<file path="src/rtl/reduce_nxw_pipe.sv">
// rtl/reduce_nxw_pipe.sv - pipelined N x W bitwise reduction with valid/ready stream
//
// Purpose:
//   Reduces N operands of W bits each, bit by bit, with OR / AND / XOR / NOR
//   selected per beat. The reduction is a FANIN-ary tree with one register
//   stage per tree level, so the latency is S = ceil(log_FANIN(N)) cycles (min 1).
//   The whole pipe advances as a unit; empty slots (bubbles) shift along too.
//
// Ports:
//   CLK        in   1    clock, rising edge
//   RESET      in   1    synchronous active-high reset, overrides CE
//   CE         in   1    clock enable; 0 freezes all state
//   I          in   N*W  operands, operand k = I[k*W +: W]
//   op         in   2    00 OR, 01 AND, 10 XOR, 11 NOR
//   in_valid   in   1    I/op valid
//   in_ready   out  1    block accepts I/op this cycle
//   O          out  W    reduction result (registered)
//   out_valid  out  1    O valid
//   out_ready  in   1    downstream accepts O
//   busy       out  1    any stage holds a valid beat

module reduce_nxw_pipe #(
  parameter int N     = 8,
  parameter int W     = 4,
  parameter int FANIN = 4
) (
  input  logic             CLK,
  input  logic             RESET,
  input  logic             CE,
  input  logic [N*W-1:0]   I,
  input  logic [1:0]       op,
  input  logic             in_valid,
  output logic             in_ready,
  output logic [W-1:0]     O,
  output logic             out_valid,
  input  logic             out_ready,
  output logic             busy
);

  // Number of partials present after s tree levels.
  function automatic int cnt_at(input int s);
    int c;
    c = N;
    for (int k = 0; k < s; k++) c = (c + FANIN - 1) / FANIN;
    return c;
  endfunction

  function automatic int calc_depth();
    int c;
    int d;
    c = N;
    d = 0;
    for (int k = 0; k < 64; k++) begin
      if (c > 1) begin
        c = (c + FANIN - 1) / FANIN;
        d = d + 1;
      end
    end
    if (d < 1) d = 1;
    return d;
  endfunction

  localparam int S = calc_depth();

  logic [S-1:0] w_vld;
  logic         w_advance;

  // Output register is the last stage, so a held result stalls everything.
  assign w_advance = CE & (~out_valid | out_ready);
  assign in_ready  = w_advance;
  assign out_valid = w_vld[S-1];
  assign busy      = |w_vld;

  for (genvar s = 0; s < S; s++) begin : g_stage
    localparam int CIN  = cnt_at(s);
    localparam int COUT = cnt_at(s + 1);

    logic [CIN*W-1:0]        w_in;
    logic [1:0]              w_op;
    logic                    w_vin;
    logic [W-1:0]            w_id;
    logic [COUT*FANIN*W-1:0] w_pad;
    logic [W-1:0]            w_acc;
    logic [COUT*W-1:0]       w_red;
    logic [COUT*W-1:0]       r_data;
    logic                    r_vld;

    if (s == 0) begin : g_src
      assign w_in  = I;
      assign w_op  = op;
      assign w_vin = in_valid;
    end else begin : g_src
      assign w_in  = g_stage[s-1].r_data;
      assign w_op  = g_stage[s-1].g_op.r_op;
      assign w_vin = g_stage[s-1].r_vld;
    end

    // Identity element fills the short last group: all-ones only for AND.
    assign w_id = (w_op == 2'b01) ? {W{1'b1}} : {W{1'b0}};

    always_comb begin
      w_pad = {(COUT*FANIN){w_id}};
      w_pad[CIN*W-1:0] = w_in;
      w_red = '0;
      w_acc = '0;
      for (int g = 0; g < COUT; g++) begin
        w_acc = w_id;
        for (int j = 0; j < FANIN; j++) begin
          case (w_op)
            2'b01:   w_acc = w_acc & w_pad[(g*FANIN+j)*W +: W];
            2'b10:   w_acc = w_acc ^ w_pad[(g*FANIN+j)*W +: W];
            default: w_acc = w_acc | w_pad[(g*FANIN+j)*W +: W];
          endcase
        end
        w_red[g*W +: W] = w_acc;
      end
      // NOR runs as an OR tree; invert only on the way into the output register.
      if ((s == S - 1) && (w_op == 2'b11)) w_red = ~w_red;
    end

    always_ff @(posedge CLK) begin
      if (RESET) begin
        r_data <= '0;
        r_vld  <= 1'b0;
      end else if (w_advance) begin
        r_data <= w_red;
        r_vld  <= w_vin;
      end
    end

    // The op code only needs to travel to stages that still reduce.
    if (s < S - 1) begin : g_op
      logic [1:0] r_op;
      always_ff @(posedge CLK) begin
        if (RESET) begin
          r_op <= 2'b00;
        end else if (w_advance) begin
          r_op <= w_op;
        end
      end
    end

    assign w_vld[s] = r_vld;
  end

  assign O = g_stage[S-1].r_data;

endmodule
</file>
<file path="config.mk">
export PLATFORM = ihp-sg13g2
export DESIGN_NAME = reduce_nxw_pipe
export DESIGN_NICKNAME = d
export VERILOG_FILES = /design/src/rtl/reduce_nxw_pipe.sv
export SDC_FILE = /design/constraint.sdc
export NUM_CORES = 1
export LEC_CHECK = 0
export ABC_AREA = 1
export BUFFER_PORTS_ARGS = -buffer_cell sg13g2_buf_2
export CAP_MARGIN = 20
export CORE_UTILIZATION = 54
export DETAILED_ROUTE_END_ITERATION = 10
export GPL_TIMING_DRIVEN = 0
export PLACE_DENSITY = 0.81
export SLEW_MARGIN = 5
export SYNTH_ARGS = -nofsm -noshare
export SYNTH_HDL_FRONTEND = slang
export SYNTH_SLANG_ARGS = --single-unit
</file>
<file path="constraint.sdc">
create_clock -name CLK -period 1.55 [get_ports CLK]
set_input_delay 0.465 -clock CLK [delete_from_list [all_inputs] [get_ports CLK]]
set_output_delay 0.465 -clock CLK [all_outputs]
set_load 0.02 [all_outputs]
</file>
# Word level (Yosys, flattened, before mapping)
# Index checks and enable logic that the tools add are counted.
# totals
reg_bits	16
in_bits	39
# op_classes
n_mux	15
n_eq_ne	5
bitwise	40
reduce_logical	1
# ops
cell	count
one-hot mux 4 bit (2 select lines)	12
AND 4 bit	12
bitwise OR 4 bit	12
bitwise XOR 4 bit	12
two-way mux 4 bit	3
== test 2 bit, second input constant	3
== test 2 x 1 -> 1 bit, second input constant	2
NOT 4 bit	1
OR reduction 2 bit	1
AND 1 bit	1
NOT 1 bit	1
bitwise OR 1 bit	1

# Longest topological paths before layout
# depth
ltp_word	12
mapped_depth	13
mapped_depth_nobuf	13

# Least setup slack after synthesis
# OpenSTA, ideal clock, no wires.
# synth_path
path_kind	input-to-output
from	input out_ready
to	output in_ready
path_slack_ns	0.159
cell_stages	4
t_arrival_ns	0.926
required_ns	1.085
cell_sequence	o21ai_1 buf_1 inv_1 buf_2
# synth_via
elab_chain_len	2
# synth_lines
element	line_no	text
from (decl)	36	input logic out_ready,
bitwise OR 1 bit	69	assign w_advance = CE & (~out_valid | out_ready);
AND 1 bit	69	
to (decl)	33	output logic in_ready,
# No other way between the ends.

# Worst setup path in the final report
# Same ends and word-level chain as after synthesis.

==> results_dict.tcl <==
set metrics [dict create \
    r2r_cells 8 \
    grt_pass1_wl_mm 9.16 \
    grt_max_degree 9 \
    overflow 0 \
    period_share_pct 95.2 \
    insertion_delay_ps 180 \
    rows 18 \
    fin_cells 327 \
    cts_buffers 5 \
    num_tap_cells 0 \
    crit_chain "buf_2 > o21ai_1 > buf_2 > inv_4 > buf_2 > buf_2" \
    seq_area_frac_synth_pct 29.2 \
    hpwl_mm 4.55 \
    synth_top_area_share_pct 29.2 \
    maxCapViolCount 0 \
    wl_mm 5.39 \
    dr_total_vias 1591 \
    cts.clk_slew.worst_paths_ps 30 \
    final_common_cell "nand2_1" \
    grt_util_all_layers_pct 7.44 \
    cts_root_buf "buf_4" \
    synth_top_cell_by_area "dfrbpq_1" \
    dp_slack_ps -246 \
    ys_top_cells_by_area "dfrbpq_1 29%, nand2_1 17%, nand3_1 13%" \
    fin_setup_tns_ps 0 \
    worstSetupPathType "in2out" \
    crit_start "out_ready" \
    power.total_w 0.00110 \
    synthCells 254 \
    cp_max_fo 8 \
    setup_viol 0 \
    slew_viol_final 0 \
    end_kind "output port" \
    cts_tree "done" \
    diodes 0 \
    drtIter0Drc 59 \
    most-common-layout-cells "62 x nand2_1, 52 x buf_2, 38 x nand3_1" \
    grt_setup_unrepaired "false" \
    first_pass_iters 4 \
    cts_sinks 16 \
    worstHoldStart "O[1]" \
    fanout_violations 0 \
    ys_types 18 \
    synth_comb_area_leader "simple AND/OR/NAND/NOR gates" \
    period_minus_slack_ps 1470 \
    fin_ws_ps 75.0 \
    leakage_nw 102 \
    core-area_um2 4770 \
    placed_cells_incl_taps 322 \
    synthMuxAreaShare_pct 0 \
    synth-simple-area-share_pct 48.4 \
    clockBufferDepth 2 \
    power_density_nw_per_um2 328 \
    dieArea_um2 11100 \
    r2r-start "out_valid" \
    portBuffers 45 \
    avgSynthCellArea_um2 10.6 \
    via_per_inst 4.87 \
    area_delta_synth_final_pct 24.8 \
    place.gp.congestion 0.497 \
    clock.fmax_mhz 678 \
    slowest_delay_ps 140 \
    synth-xor-area-share_pct 0 \
    drc 0 \
    worstMarginPinSlew_ps 185 \
    cts_hold_buf 0 \
    hold_path.class "reg2reg" \
    hold_viol 0 \
    ios 46 \
    start_util_pct 56.4 \
    reg2reg_slack_ps 440 \
    slew_headroom_pct 92.6 \
    worst_ir_drop_vdd_mv 2.69 \
    drive_above_1_share_pct 21.1 \
    htreeDepth 2 \
    wire_per_inst_um 16.5 \
    ys.warnings.count 1 \
    crit_path_top_delay_cell "buf_2" \
    finalHoldWorstSlack_ps 299 \
    die_h_um 106 \
    cp.required_ps 1080 \
    fin_skew_ps 0.649 \
    first_global_vias 1626 \
    crit-reg2reg-capture "O[3]" \
    nNetsFinal 368 \
    ant_nets 0 \
    arrival_ps 1010 \
    synth-compound-area-share_pct 11.8 \
    die_x_um 106 \
    critPathLaunchType "input port" \
    syn_area_um2 2690 \
    outcome "finished clean" \
    antenna_found_initial 0 \
    crit_end "in_ready" \
    crit_path_frequent_cell "buf_2" \
    ys_ff_latch 16 \
]
[power by group]
part / switching [W] / total (W) / internal [W]
clock network: 0.0000902 / 0.000208 / 0.000118
logic: 0.000157 / 0.000278 / 0.000121
registers: 0.0000122 / 0.000614 / 0.000602
[sequential cells by signal (all words and copies together) (netlist names)]
register / count
O: 4
g_stage.g_op.r_op: 2
g_stage.r_data: 8
g_stage.r_vld: 1
out_valid: 1
[routing by layer]
layer	wire (µm)	global-route usage, %	share of wire [%]
Metal2	3100	19.8	57
Metal3	2140	11.1	40
Metal4	155	0	2.9
Metal5	0	0	0
[per-stage QoR]
stage	instance area [µm²]	utilization (%)
final	3350	70.4
after CTS	3340	70.1
after detailed placement	3260	68.4
after floorplan	2800	-
after global routing	3350	70.4
after global placement	3200	67.2
[final cells by class]
| class | count | area [µm²] |
|---|---|---|
| plain buffers | 9 | 96.2 |
| clock buffers | 5 | 72.6 |
| fillers | 269 | 1410 |
| inverters | 33 | 189 |
| multi-input cells | 195 | 1620 |
| flip-flops and latches | 16 | 784 |
| tie cells | 16 | 116 |
| repair buffers | 53 | 479 |
[synth_stat cells]
cell	number
buf_1	4
inv_1	31
inv_2	2
nand2_2	6
nor2_1	29
nand3_1	38
dfrbpq_1	16
buf_8	1
nand2b_1	14
tiehi	1
o21ai_1	16
nand2_1	62
nor2b_1	9
a21oi_1	19
or2_1	1
buf_2	3
buf_4	1
nand3b_1	1
[cell families (layout without fill, tap and decap cells)]
kind of cell | Yosys count | in the layout
AO/OA/AOI/OAI | 35 | 35
buffers and inverters | 42 | 100
other | 1 | 16
AND/OR/NAND/NOR | 160 | 160
flip-flops | 16 | 16
[worst max-delay path, delay by kind of cell]
family,cells,cell delay (ps)
buffers and inverters,5,450
AO/OA/AOI/OAI,1,90
[repair_timing]
item | in CTS | in global routing
resized for setup | 4 | 4
setup buffers | 0 | 0
pin swaps | 0 | 1
endpoints found under the setup margin | 5 | 6
[worst min path at each step]
stage	to	cells after the start
final	O[1]	2
after global routing	O[1]	2
after CTS	O[1]	2
after detailed placement	O[1]	2
after global placement	O[3]	2
after floorplan	g_stage[0].r_vld	2
Note: power is estimated with default switching activity, not from simulation.
